`src/rtl/ahb_mtx_dec_param.sv`:
```
// AHB bus-matrix input-port decoder.
// Steers one input stage to one of NUM_PORTS output stages by base/mask match
// (port 0 optionally remapped for boot), tracks the data-phase owner to mux the
// return path, and answers unmapped transfers with a built-in two-cycle ERROR
// slave whose hits are tallied in a saturating counter.
module ahb_mtx_dec_param #(
    parameter int                      NUM_PORTS  = 4,
    parameter logic [22*NUM_PORTS-1:0] ADDR_BASE  = {NUM_PORTS{22'h0}},
    parameter logic [22*NUM_PORTS-1:0] ADDR_MASK  = {NUM_PORTS{22'h3FFFC0}},
    parameter logic [21:0]             REMAP_BASE = 22'h000800
) (
    input  logic                      HCLK,
    input  logic                      HRESETn,
    input  logic                      HREADYS,
    input  logic                      sel_dec,
    input  logic [21:0]               decode_addr_dec,
    input  logic [1:0]                trans_dec,
    input  logic                      remap,
    input  logic                      err_clr,
    input  logic [NUM_PORTS-1:0]      active_in,
    input  logic [NUM_PORTS-1:0]      readyout_in,
    input  logic [2*NUM_PORTS-1:0]    resp_in,
    input  logic [32*NUM_PORTS-1:0]   rdata_in,
    input  logic [32*NUM_PORTS-1:0]   ruser_in,
    output logic [NUM_PORTS-1:0]      sel_out,
    output logic                      active_dec,
    output logic                      HREADYOUTS,
    output logic [1:0]                HRESPS,
    output logic [31:0]               HRDATAS,
    output logic [31:0]               HRUSERS,
    output logic [15:0]               dec_err_cnt
);

    // Port index width; the extra code NUM_PORTS denotes the default slave.
    localparam int             PW  = $clog2(NUM_PORTS + 1);
    localparam logic [PW-1:0]  DFT = PW'(NUM_PORTS);

    typedef enum logic [1:0] {S_OKAY, S_ERR1, S_ERR2} dft_state_t;

    dft_state_t          r_state;
    logic                r_dft_ready;
    logic [1:0]          r_dft_resp;
    logic [PW-1:0]       r_data_port;
    logic [15:0]         r_err_cnt;

    logic [NUM_PORTS-1:0] w_hit;
    logic [PW-1:0]        w_addr_port;
    logic                 w_dft_req;
    logic                 w_err_inc;

    // Per-port base/mask hit; port 0 swaps in the boot remap base.
    for (genvar gi = 0; gi < NUM_PORTS; gi++) begin : g_hit
        logic [21:0] w_base;
        logic [21:0] w_mask;
        assign w_mask = ADDR_MASK[22*gi +: 22];
        if (gi == 0) begin : g_remap
            assign w_base = remap ? REMAP_BASE : ADDR_BASE[21:0];
        end else begin : g_fixed
            assign w_base = ADDR_BASE[22*gi +: 22];
        end
        assign w_hit[gi] = (decode_addr_dec & w_mask) == (w_base & w_mask);
    end

    // Lowest-index hit wins; IDLE keeps pointing at the current data-phase owner.
    always_comb begin
        w_addr_port = DFT;
        for (int i = NUM_PORTS - 1; i >= 0; i--) begin
            if (w_hit[i]) w_addr_port = PW'(i);
        end
        if (trans_dec == 2'b00 && r_data_port != DFT) w_addr_port = r_data_port;
    end

    // Address-phase select and active flag; default slave is always active.
    always_comb begin
        sel_out    = '0;
        active_dec = 1'b1;
        for (int i = 0; i < NUM_PORTS; i++) begin
            if (w_addr_port == PW'(i)) begin
                sel_out[i] = sel_dec;
                active_dec = active_in[i];
            end
        end
    end

    // Data-phase return mux keyed by the registered owner.
    always_comb begin
        HREADYOUTS = r_dft_ready;
        HRESPS     = r_dft_resp;
        HRDATAS    = '0;
        HRUSERS    = '0;
        for (int i = 0; i < NUM_PORTS; i++) begin
            if (r_data_port == PW'(i)) begin
                HREADYOUTS = readyout_in[i];
                HRESPS     = resp_in[2*i +: 2];
                HRDATAS    = rdata_in[32*i +: 32];
                HRUSERS    = ruser_in[32*i +: 32];
            end
        end
    end

    assign w_dft_req = sel_dec && (w_addr_port == DFT) && trans_dec[1];
    // ERR1 ignores HREADYS, so only a sampled request from OKAY/ERR2 counts.
    assign w_err_inc = (r_state != S_ERR1) && HREADYS && w_dft_req;

    // Data-phase owner advances when the input stage completes a transfer.
    always_ff @(posedge HCLK or negedge HRESETn) begin
        if (!HRESETn)     r_data_port <= '0;
        else if (HREADYS) r_data_port <= w_addr_port;
    end

    // Default slave: NONSEQ/SEQ gets (0,ERROR) then (1,ERROR); IDLE/BUSY zero-wait OKAY.
    always_ff @(posedge HCLK or negedge HRESETn) begin
        if (!HRESETn) begin
            r_state     <= S_OKAY;
            r_dft_ready <= 1'b1;
            r_dft_resp  <= 2'b00;
        end else if (r_state == S_ERR1) begin
            r_state     <= S_ERR2;
            r_dft_ready <= 1'b1;
            r_dft_resp  <= 2'b01;
        end else if (HREADYS) begin
            if (w_dft_req) begin
                r_state     <= S_ERR1;
                r_dft_ready <= 1'b0;
                r_dft_resp  <= 2'b01;
            end else begin
                r_state     <= S_OKAY;
                r_dft_ready <= 1'b1;
                r_dft_resp  <= 2'b00;
            end
        end
    end

    // Saturating decode-error tally; clear beats a same-cycle increment.
    always_ff @(posedge HCLK or negedge HRESETn) begin
        if (!HRESETn)                                r_err_cnt <= '0;
        else if (err_clr)                            r_err_cnt <= '0;
        else if (w_err_inc && r_err_cnt != 16'hFFFF) r_err_cnt <= r_err_cnt + 16'd1;
    end

    assign dec_err_cnt = r_err_cnt;

endmodule

```
`config.mk`:
```
export PLATFORM = ihp-sg13g2
export DESIGN_NAME = ahb_mtx_dec_param
export DESIGN_NICKNAME = d
export VERILOG_FILES = /design/src/rtl/ahb_mtx_dec_param.sv
export SDC_FILE = /design/constraint.sdc
export NUM_CORES = 1
export LEC_CHECK = 0
export ABC_AREA = 1
export BUFFER_PORTS_ARGS = -buffer_cell sg13g2_buf_4
export CAP_MARGIN = 20
export CELL_PAD_IN_SITES_DETAIL_PLACEMENT = 1
export CELL_PAD_IN_SITES_GLOBAL_PLACEMENT = 2
export CORE_ASPECT_RATIO = 0.8
export CORE_MARGIN = 35
export CORE_UTILIZATION = 17
export CTS_CLUSTER_DIAMETER = 100
export DETAILED_ROUTE_END_ITERATION = 16
export MAX_ROUTING_LAYER = Metal4
export PLACE_DENSITY = 0.92
export SLEW_MARGIN = 20
export SYNTH_ARGS = -nofsm -noshare
export SYNTH_HDL_FRONTEND = slang
export SYNTH_SLANG_ARGS = --single-unit
export TNS_END_PERCENT = 30
```
`constraint.sdc`:
```
create_clock -name HCLK -period 5.6 [get_ports HCLK]
set_clock_uncertainty 0.1 [all_clocks]
set_input_delay 1.68 -clock HCLK [delete_from_list [all_inputs] [get_ports HCLK]]
set_output_delay 1.68 -clock HCLK [all_outputs]
set_load 0.01 [all_outputs]
```
==> results of run 1 <==
## cell usage in the layout (no fill, tap or decap), types with 9 or more instances in the layout
cell type	Yosys	layout
sg13g2_nand2_1	88	88
sg13g2_buf_1	32	50
sg13g2_a21oi_1	9	9
sg13g2_dfrbpq_1	23	23
sg13g2_inv_1	29	30
sg13g2_a22oi_1	130	130
sg13g2_nor3_1	19	19
sg13g2_nand2_2	23	23
sg13g2_nor2_1	38	38
sg13g2_nand3_1	17	17
sg13g2_buf_4	1	383
## layer usage
metal / GRT usage (%) / routed length [microns] / vias to the layer above / part of all wire (%)
Metal1: - / - / 2431 / -
Metal2: 18.0 / 17800 / 2147 / 46
Metal3: 15.5 / 20200 / 61 / 53
Metal4: 0 / 451 / 0 / 1.2
Metal5: - / 0 / - / 0
## power by group
part	switching, mW	internal [mW]
clock network	0.0411	0.0663
registers	0.00220	0.227
logic	0.0338	0.104
## cell type report
cell class / instances / share of cell area, %
Timing Repair Buffer: 433 / 55.8
Multi-Input combinational cell: 351 / 31.0
Sequential cell: 23 / 10.6
Inverter: 29 / 1.49
Clock buffer: 5 / 1.11
Clock inverter: 1 / 0.0513
## registers in the layout, indices dropped and copies added (netlist names)
name and cells:
r_dft_resp 1, r_data_port 3, r_dft_ready 1, r_state 2, dec_err_cnt 16
## tightest hold or removal path, stage by stage, from the launching register on
cell,delay (ps)
sg13g2_dfrbpq_1,180
sg13g2_inv_1,50
sg13g2_a21oi_1,40
## logic make-up (layout without fill, tap and decap cells)
group                  count (synthesis)  count (layout)  synth area share, %
AND/OR/NAND/NOR                      202             202                 35.0
AO/OA/AOI/OAI                        149             149                 32.9
buffers and inverters                 63             468                 8.85
flip-flops                            23              23                 23.3
## final timing paths
| path | cells after the start | slack, ps | to |
|---|---|---|---|
| setup / recovery | 11 | 950 | active_dec |
| hold / removal | 2 | 200 | r_data_port[1] |
| setup reg to reg | 12 | 3270 | dec_err_cnt[7] |
| hold reg to reg | 2 | 200 | r_data_port[1] |
| max in group asynchronous | 2 | 3480 | r_dft_resp[0] |
| min in group asynchronous | 1 | 1640 | dec_err_cnt[14] |
==> reports/summary.md, run 1 <==
### Detailed routing
• **post-detailed-route count of antenna-violating nets** 0
• **WL/cell** 45.7 microns
• **1st-pass router iterations** 4
• **drt drc** 0
• **DRC marker count from the first detailed-route iteration** 180
• **vias after detailed routing** 4,639
• **vias per cell** 5.51
• **Final Routed Wirelength** 38,500 microns

### Power and ir drop
• **leakage power summed over all cells** 1100 nW
• **P per Cell Area** 44.8 nW/um^2
• **worst IR drop on VDD** 0.925 mV
• **final total power** 0.475 mW

### Logic synthesis
• **sequential-to-total area share from yosys stat** 23.3%
• **library cell occupying the most area in the post-synthesis netlist** sg13g2_a22oi_1
• **library cells used by synthesis** 24
• **chip area from the yosys synthesis statistics** 4840 sq um
• **warning count from the yosys run** 1
• **FF+latch count, synth** 23
• **total nets after synthesis** 739
• **cell with the most instances after synthesis** sg13g2_a22oi_1
• **top cell type's share of synthesized area** 29.1%
• **cell types with the highest counts after synthesis** sg13g2_a22oi_1, sg13g2_nand2_1, sg13g2_nor2_1
• **average cell area after synthesis** 11.1 sq um
• **Mapped Cells** 437
• **Synth Flop Type** sg13g2_dfrbpq_1
• **netlist area before placement** 4840 sq um
• **largest cells by area after synthesis** sg13g2_a22oi_1, sg13g2_dfrbpq_1, sg13g2_nand2_1

### Timing
• **least setup slack across all paths after layout** 946 ps
• **Max Clk Rate** 215 MHz
• **total count of max-transition violations in the final report** 0
• **Rel. slew slack** 84.5%
• **final setup violation count** 0
• **slew at the pin closest to its max-slew limit** 389 ps
• **Hold Slack** 201 ps
• **Final Hold Vio Count** 0
• **final worst path period share** 83.1%
• **max-fanout violation count** 0
• **Total Negative Setup Slacks** 0 ps
• **RSZ-0062 raised after global routing** no
• **Final min period** 4650 ps

### Critical path
• **Critical Path Source Type** input pin
• **slowest cell on the critical path** sg13g2_a21oi_1
• **family of cells with the greatest summed delay on the critical path** simple AND/OR/NAND/NOR gates
• **critical path class** input pin to primary output
• **Setup crit end kind** primary output
• **data arrival time of the critical path** 2870 ps
• **cell-by-cell listing of the critical path** buf_4 -> nor2_1 -> inv_1 -> a21oi_1 -> nor4_1 -> a21oi_1 -> nor2b_1 -> nand2b_1 -> nand4_1 -> o21ai_1 -> buf_4
• **Buffers & Inverters on Critical Path** 3
• **worst-path fanout max** 4
• **origin of the critical flop-to-flop path** dec_err_cnt[0]
• **beginning of the critical path** trans_dec[1]
• **worst endpoint required time** 3820 ps
• **critical path's largest stage delay** 180 ps

### Clocking
• **TritonCTS sink count** 23
• **root buffer selected by CTS** sg13g2_buf_8
• **buffer count from post-CTS setup fixing** 0
• **TritonCTS Buffers** 5
• **clock-pin slew on the worst setup and hold paths** 30 ps
• **clock tree from TritonCTS** done
• **Post-CTS Hold Buffers** 0
• **number of cells upsized or downsized after cts** 0
• **CTS HTree Levels** 2
• **buffers from clock root to sink, at most** 2
• **clock latency at the later pin of the worst-skew pair** 140 ps

### Layout
• **final core utilization** 38.2%
• **fill count** 2,106
• **fraction of layout instances using a drive strength above 1** 49.2%
• **area occupied by registers** 1130 sq um
• **net count reported at finish** 1,145
• **diode count** 0
• **Multi-input gate area** 3290 sq um
• **area delta synth->final** 119%
• **post-layout instance count excluding filler cells** 842
• **design area** 10,600 sq um

### Place
• **pre-CTS setup slack** 927 ps
• **standard cell area after detailed placement** 10,500 sq um
• **detailed placer's ending HPWL** 36,000 microns
• **placer congestion estimate** 0.890
• **I/O Buffers** 383
• **placed cell count** 836

### Die
• **Chip Height** 221 microns
• **top-level I/O count** 390
• **Cell Rows** 39
• **initial core utilization** 17.4%
• **Core ar.** 27,800 sq um
• **inserted tap cell count** 0
• **die footprint** 57,200 sq um
• **Horiz. Die Dim** 259 microns

### GRT
• **Total GRT Usage** 11.5%
• **global-route wire length before repair** 49,700 microns
• **largest net degree at the start of global routing** 9
• **number of global-route vias before repair** 5,058
• **number of antenna violations at the first check in global routing** 0
• **remaining global-route overflow** 0

### Hold path
• **worst min-delay path class** register to register
• **hold path startpoint** r_data_port[1]

### Job
• **max-cap violation count** 0

### Outcome
• **status** complete, no violations

Note: power is estimated with default switching activity, not from simulation.
==> run 2: changes to the inputs <==
--- a/config.mk
+++ b/config.mk
@@ -12,11 +12,11 @@
 export CELL_PAD_IN_SITES_GLOBAL_PLACEMENT = 2
 export CORE_ASPECT_RATIO = 0.8
 export CORE_MARGIN = 35
-export CORE_UTILIZATION = 17
+export CORE_UTILIZATION = 14
 export CTS_CLUSTER_DIAMETER = 100
 export DETAILED_ROUTE_END_ITERATION = 16
 export MAX_ROUTING_LAYER = Metal4
-export PLACE_DENSITY = 0.92
+export PLACE_DENSITY = 0.81
 export SLEW_MARGIN = 20
 export SYNTH_ARGS = -nofsm -noshare
 export SYNTH_HDL_FRONTEND = slang
==> constraint.sdc (replaced) <==
create_clock -name HCLK -period 3.87 [get_ports HCLK]
set_clock_uncertainty 0.1 [all_clocks]
set_input_delay 1.161 -clock HCLK [delete_from_list [all_inputs] [get_ports HCLK]]
set_output_delay 1.161 -clock HCLK [all_outputs]
set_load 0.01 [all_outputs]
==> run 2 against run 1 <==
- non-clock buffer count increased by 6
- first-iteration DRC count decreased by 6.7%
- via count increased by 2.0%
- largest power group unchanged
==> reports/summary.md, run 2 (synthesized netlist as in run 1, its figures left out) <==
### GRT
• **remaining global-route overflow** 0, unchanged
• **Metal4 layer usage reported by global route** 0%, unchanged
• **most utilized layer in the global route result** Metal2, unchanged
• **Metal3 Resource Use GR** 13.6%, was 15.5%
• **Total GRT Usage** 10.2%, was 11.5%
• **Metal2 Resource Use GR** 16.0%, was 18.0%
• **number of antenna violations at the first check in global routing** 0, unchanged
• **global-route wire length before repair** 50,100 microns, was 49,700 microns
• **largest net degree at the start of global routing** 9, unchanged
• **number of global-route vias before repair** 5,086, was 5,058

### Detailed routing
• **Final Routed Wirelength** 39,300 microns, was 38,500 microns
• **drt drc** 0, unchanged
• **post-detailed-route count of antenna-violating nets** 0, unchanged
• **1st-pass router iterations** 4, unchanged
• **vias per cell** 5.58, was 5.51
• **vias after detailed routing** 4,734, was 4,639
• **DRC marker count from the first detailed-route iteration** 168, was 180
• **WL/cell** 46.3 microns, was 45.7 microns

### Place
• **detailed placer's ending HPWL** 36,900 microns, was 36,000 microns
• **placer congestion estimate** 0.897, was 0.890
• **I/O Buffers** 383, unchanged

### Clocking
• **clock latency at the later pin of the worst-skew pair** 140 ps, about the same
• **buffers from clock root to sink, at most** 2, unchanged
• **clock tree from TritonCTS** done, unchanged
• **root buffer selected by CTS** sg13g2_buf_8, unchanged
• **number of cells upsized or downsized after cts** 0, unchanged
• **clock-pin slew on the worst setup and hold paths** 30 ps, about the same
• **TritonCTS sink count** 23, unchanged
• **buffer count from post-CTS setup fixing** 0, unchanged
• **Post-CTS Hold Buffers** 0, unchanged
• **TritonCTS Buffers** 5, unchanged
• **CTS HTree Levels** 2, unchanged

### Die
• **initial core utilization** 14.3%, was 17.4%
• **Horiz. Die Dim** 278 microns, was 259 microns
• **Core ar.** 33,800 sq um, was 27,800 sq um
• **Cell Rows** 43, was 39
• **top-level I/O count** 390, unchanged
• **inserted tap cell count** 0, unchanged
• **Chip Height** 236 microns, was 221 microns
• **die footprint** 65,700 sq um, was 57,200 sq um

### Power and ir drop
• **switching power summed over all nets** 0.112 mW, was 0.0770 mW
• **sequential power share** 48.3%, about the same
• **Logic pwr share** 28.8%, was 28.9%
• **leakage power summed over all cells** 1460 nW, was 1100 nW
• **switching share of total power** 16.3%, was 16.2%
• **worst IR drop on VDD** 1.50 mV, was 0.925 mV
• **final total power** 0.689 mW, was 0.475 mW
• **internal power component** 0.575 mW, was 0.397 mW
• **P per Cell Area** 64.6 nW/um^2, was 44.8 nW/um^2
• **clock network fraction of design power** 22.9%, was 22.8%

### Critical path
• **worst-path fanout max** 4, unchanged
• **Buffers & Inverters on Critical Path** 3, unchanged
• **critical path depth in cells** 11, unchanged
• **setup slack, reg-to-reg** 1550 ps, was 3270 ps
• **beginning of the critical path** trans_dec[1], unchanged
• **origin of the critical flop-to-flop path** dec_err_cnt[0], unchanged
• **Critical Path Source Type** input pin, unchanged
• **data arrival time of the critical path** 2280 ps, was 2870 ps
• **critical path class** input pin to primary output, unchanged
• **r2r worst-path depth** 12, unchanged
• **family of cells with the greatest summed delay on the critical path** simple AND/OR/NAND/NOR gates, unchanged
• **cell-by-cell listing of the critical path** buf_4 -> nor2_1 -> inv_1 -> a21oi_1 -> nor4_1 -> a21oi_1 -> nor2b_1 -> nand2b_1 -> nand4_1 -> o21ai_1 -> buf_4, unchanged
• **worst endpoint required time** 2610 ps, was 3820 ps
• **critical path's largest stage delay** 160 ps, was 180 ps
• **Setup crit end kind** primary output, unchanged
• **slowest cell on the critical path** sg13g2_a21oi_1, unchanged

### Timing
• **Hold Slack** 201 ps, about the same
• **Final min period** 3540 ps
• **RSZ-0062 raised after global routing** no, unchanged
• **Final Hold Vio Count** 0, unchanged
• **Max Clk Rate** 283 MHz
• **final setup violation count** 0, unchanged
• **Total Negative Setup Slacks** 0 ps, unchanged
• **slew at the pin closest to its max-slew limit** 404 ps, was 389 ps
• **final worst path period share** 91.4%
• **max-fanout violation count** 0, unchanged
• **total count of max-transition violations in the final report** 0, unchanged
• **Rel. slew slack** 83.9%, was 84.5%

### Hold path
• **hold path startpoint** r_data_port[1], unchanged
• **worst hold path stage count** 2, unchanged
• **worst min-delay path class** register to register, unchanged

### Layout
• **fraction of layout instances using a drive strength above 1** 49.1%, was 49.2%
• **area occupied by registers** 1130 sq um, unchanged
• **fill count** 2,595, was 2,106
• **commonest cells after routing, fill and taps aside** sg13g2_buf_4, sg13g2_a22oi_1, sg13g2_nand2_1, sg13g2_buf_1, sg13g2_nor2_1, unchanged
• **Multi-input gate area** 3290 sq um, unchanged
• **net count reported at finish** 1,151, was 1,145
• **diode count** 0, unchanged
• **area delta synth->final** 120%, was 119%
• **most frequent standard cell in the layout excluding fill and tap cells** sg13g2_buf_4, unchanged
• **max reg flops** 16, unchanged

### Outcome
• **status** complete, no violations, unchanged

### Job
• **max-cap violation count** 0, unchanged

run 2: cell count changes in the layout (fill, tap and decap cells not counted):
cell and change:
sg13g2_buf_2 +2, sg13g2_buf_1 +4
run 2: metrics by stage:
step	worst slack (ps)	cells	util, %	cell area [sq um]
floorplan	636	437	-	4840
global placement	312	842	31.2	10500
detailed placement	308	842	31.2	10500
CTS	305	848	31.6	10700
global route	183	848	31.6	10700
finish	332	848	31.6	10700
run 2: layout make-up:
| class | instances | area share, % |
|---|---|---|
| multi-input cells | 351 | 30.8 |
| inverters | 29 | 1.48 |
| clock inverters | 1 | 0.0510 |
| flip-flops and latches | 23 | 10.6 |
| repair buffers | 439 | 56.0 |
| clock buffers | 5 | 1.11 |
run 2: per-layer routing:
layer	vias up	routed length, microns	share of wire [%]
Metal2	2235	18600	47
Metal1	2443	-	-
Metal3	56	20100	51
Metal5	-	0	0
Metal4	0	505	1.3
run 2: final timing paths:
kind	to
max in group asynchronous	r_data_port[1]
max	active_dec
min in group asynchronous	dec_err_cnt[3]
max reg2reg	dec_err_cnt[7]
min	r_data_port[1]
min reg2reg	r_data_port[1]
run 2: power by group through the flow:
stage	combinational, mW	sequential (mW)	clock [mW]
floorplan	0.0193	0.335	0
global placement	0.197	0.335	0
detailed placement	0.200	0.336	0
CTS	0.200	0.333	0.160
global route	0.210	0.333	0.169
finish	0.198	0.333	0.157
run 2: tightest hold or removal path: stages, from the launching register on:
cell             delay [ps]
sg13g2_dfrbpq_1         180
sg13g2_inv_1             50
sg13g2_a21oi_1           40
==> run 3: changes to the inputs <==
--- a/config.mk
+++ b/config.mk
@@ -13,6 +13,7 @@
 export CORE_ASPECT_RATIO = 0.8
 export CORE_MARGIN = 35
 export CORE_UTILIZATION = 14
+export CTS_BUF_LIST = sg13g2_buf_16
 export CTS_CLUSTER_DIAMETER = 100
 export DETAILED_ROUTE_END_ITERATION = 16
 export MAX_ROUTING_LAYER = Metal4
==> run 3 against run 2 <==
- register-to-register slack is essentially flat
- core utilization grew 0.32 points
- critical path type unchanged
- critical endpoint unchanged
- cell count is the same
- routed wire length is essentially flat
- largest power group unchanged
- global-route usage is essentially flat
==> reports/summary.md, run 3 (synthesized netlist as in run 1, its figures left out) <==
### Critical path
• **Buffers & Inverters on Critical Path** 3, unchanged
• **data arrival time of the critical path** 2280 ps, about the same
• **critical path's largest stage delay** 160 ps, about the same
• **worst-path fanout max** 4, unchanged
• **slowest cell on the critical path** sg13g2_a21oi_1, unchanged
• **cell-by-cell listing of the critical path** buf_4 -> nor2_1 -> inv_1 -> a21oi_1 -> nor4_1 -> a21oi_1 -> nor2b_1 -> nand2b_1 -> nand4_1 -> o21ai_1 -> buf_4, unchanged
• **Setup crit end kind** primary output, unchanged
• **worst endpoint required time** 2610 ps, about the same
• **Critical Path Source Type** input pin, unchanged
• **critical path class** input pin to primary output, unchanged
• **family of cells with the greatest summed delay on the critical path** simple AND/OR/NAND/NOR gates, unchanged

### Clocking
• **buffer count from post-CTS setup fixing** 0, unchanged
• **Post-CTS Hold Buffers** 0, unchanged
• **clock-pin slew on the worst setup and hold paths** 20 ps, was 30 ps
• **clock tree from TritonCTS** done, unchanged
• **number of cells upsized or downsized after cts** 0, unchanged
• **TritonCTS sink count** 23, unchanged
• **CTS HTree Levels** 2, unchanged
• **root buffer selected by CTS** sg13g2_buf_16, was sg13g2_buf_8
• **buffers from clock root to sink, at most** 2, unchanged
• **clock latency at the later pin of the worst-skew pair** 130 ps, was 140 ps
• **TritonCTS Buffers** 5, unchanged

### GRT
• **global-route wire length before repair** 50,200 microns, was 50,100 microns
• **number of global-route vias before repair** 5,089, was 5,086
• **Total GRT Usage** 10.2%, about the same
• **number of antenna violations at the first check in global routing** 0, unchanged
• **largest net degree at the start of global routing** 9, unchanged
• **remaining global-route overflow** 0, unchanged

### Timing
• **Max Clk Rate** 282 MHz, was 283 MHz
• **final setup violation count** 0, unchanged
• **Hold Slack** 199 ps, was 201 ps
• **max-fanout violation count** 0, unchanged
• **Total Negative Setup Slacks** 0 ps, unchanged
• **total count of max-transition violations in the final report** 0, unchanged
• **Final Hold Vio Count** 0, unchanged
• **final worst path period share** 91.6%, was 91.4%
• **RSZ-0062 raised after global routing** no, unchanged
• **Final min period** 3550 ps, was 3540 ps
• **Rel. slew slack** 84.1%, was 83.9%
• **slew at the pin closest to its max-slew limit** 398 ps, was 404 ps

### Power and ir drop
• **worst IR drop on VDD** 1.12 mV, was 1.50 mV
• **internal power component** 0.668 mW, was 0.575 mW
• **Logic pwr share** 25.0%, was 28.8%
• **clock network fraction of design power** 32.9%, was 22.9%
• **final total power** 0.793 mW, was 0.689 mW
• **switching share of total power** 15.6%, was 16.3%
• **leakage power summed over all cells** 1460 nW, about the same
• **sequential power share** 42.0%, was 48.3%
• **P per Cell Area** 73.6 nW/um^2, was 64.6 nW/um^2
• **switching power summed over all nets** 0.124 mW, was 0.112 mW

### Detailed routing
• **1st-pass router iterations** 4, unchanged
• **vias per cell** 5.56, was 5.58
• **DRC marker count from the first detailed-route iteration** 160, was 168
• **vias after detailed routing** 4,715, was 4,734
• **post-detailed-route count of antenna-violating nets** 0, unchanged
• **Final Routed Wirelength** 39,300 microns, about the same
• **WL/cell** 46.3 microns, about the same
• **drt drc** 0, unchanged

### Die
• **Horiz. Die Dim** 278 microns, unchanged
• **Core ar.** 33,800 sq um, unchanged
• **top-level I/O count** 390, unchanged
• **Chip Height** 236 microns, unchanged
• **inserted tap cell count** 0, unchanged
• **initial core utilization** 14.3%, unchanged
• **Cell Rows** 43, unchanged
• **die footprint** 65,700 sq um, unchanged

### Layout
• **net count reported at finish** 1,151, unchanged
• **area delta synth->final** 122%, was 120%
• **area occupied by registers** 1130 sq um, unchanged
• **fill count** 2,585, was 2,595
• **most frequent standard cell in the layout excluding fill and tap cells** sg13g2_buf_4, unchanged
• **Multi-input gate area** 3290 sq um, unchanged
• **diode count** 0, unchanged
• **commonest cells after routing, fill and taps aside** sg13g2_buf_4, sg13g2_a22oi_1, sg13g2_nand2_1, sg13g2_buf_1, sg13g2_nor2_1, unchanged
• **max reg flops** 16, unchanged
• **fraction of layout instances using a drive strength above 1** 49.1%, unchanged

### Place
• **detailed placer's ending HPWL** 36,900 microns, unchanged
• **I/O Buffers** 383, unchanged
• **placer congestion estimate** 0.897, unchanged

### Job
• **max-cap violation count** 0, unchanged

### Outcome
• **status** complete, no violations, unchanged

### Hold path
• **worst min-delay path class** register to register, unchanged

run 3: final timing paths:
path	depth (start not counted)	slack (ps)	to	from
max in group asynchronous	3	2030	r_data_port[1]	HRESETn
max reg2reg	12	1550	dec_err_cnt[7]	dec_err_cnt[0]
min reg2reg	2	200	r_data_port[1]	r_data_port[1]
max	11	320	active_dec	trans_dec[1]
min	2	200	r_data_port[1]	r_data_port[1]
min in group asynchronous	1	1120	dec_err_cnt[3]	HRESETn
run 3: routing by layer:
| layer | vias up | global-route usage (%) | wire [microns] |
|---|---|---|---|
| Metal5 | - | - | 0 |
| Metal4 | 0 | 0 | 361 |
| Metal3 | 45 | 13.5 | 20100 |
| Metal2 | 2221 | 16.1 | 18800 |
| Metal1 | 2449 | - | - |
run 3: per-stage QoR:
| stage | setup slack (ps) | util [%] | std cells | area [sq um] |
|---|---|---|---|---|
| finish | 325 | 31.9 | 848 | 10800 |
| global route | 183 | 31.9 | 848 | 10800 |
| CTS | 305 | 31.9 | 848 | 10800 |
| detailed placement | 308 | 31.2 | 842 | 10500 |
| global placement | 312 | 31.2 | 842 | 10500 |
| floorplan | 636 | - | 437 | 4840 |
run 3: layout make-up:
class                   instances  share of cell area, %
multi-input cells             351                   30.5
flip-flops and latches         23                   10.5
repair buffers                439                   55.4
inverters                      29                   1.46
clock inverters                 1                 0.0505
clock buffers                   5                   2.10
run 3: power groups by stage:
| stage | Combinational (mW) | Clock [mW] | Sequential, mW |
|---|---|---|---|
| after detailed placement | 0.200 | 0 | 0.336 |
| after CTS | 0.200 | 0.265 | 0.333 |
| after global placement | 0.197 | 0 | 0.335 |
| after global routing | 0.210 | 0.273 | 0.334 |
| final | 0.199 | 0.261 | 0.333 |
| after floorplan | 0.0193 | 0 | 0.335 |
run 3: worst register-to-register path, stage delays in order (launching register included):
cell and delay, ps:
sg13g2_dfrbpq_1 260, sg13g2_nand2_2 100, sg13g2_nor3_2 130, sg13g2_nand4_1 210
sg13g2_nor3_2 170, sg13g2_nand4_1 280, sg13g2_nor3_2 170, sg13g2_nand3_1 160
sg13g2_nand2_2 60, sg13g2_buf_1 170, sg13g2_buf_1 210, sg13g2_nand3_1 130
sg13g2_nand2_2 50
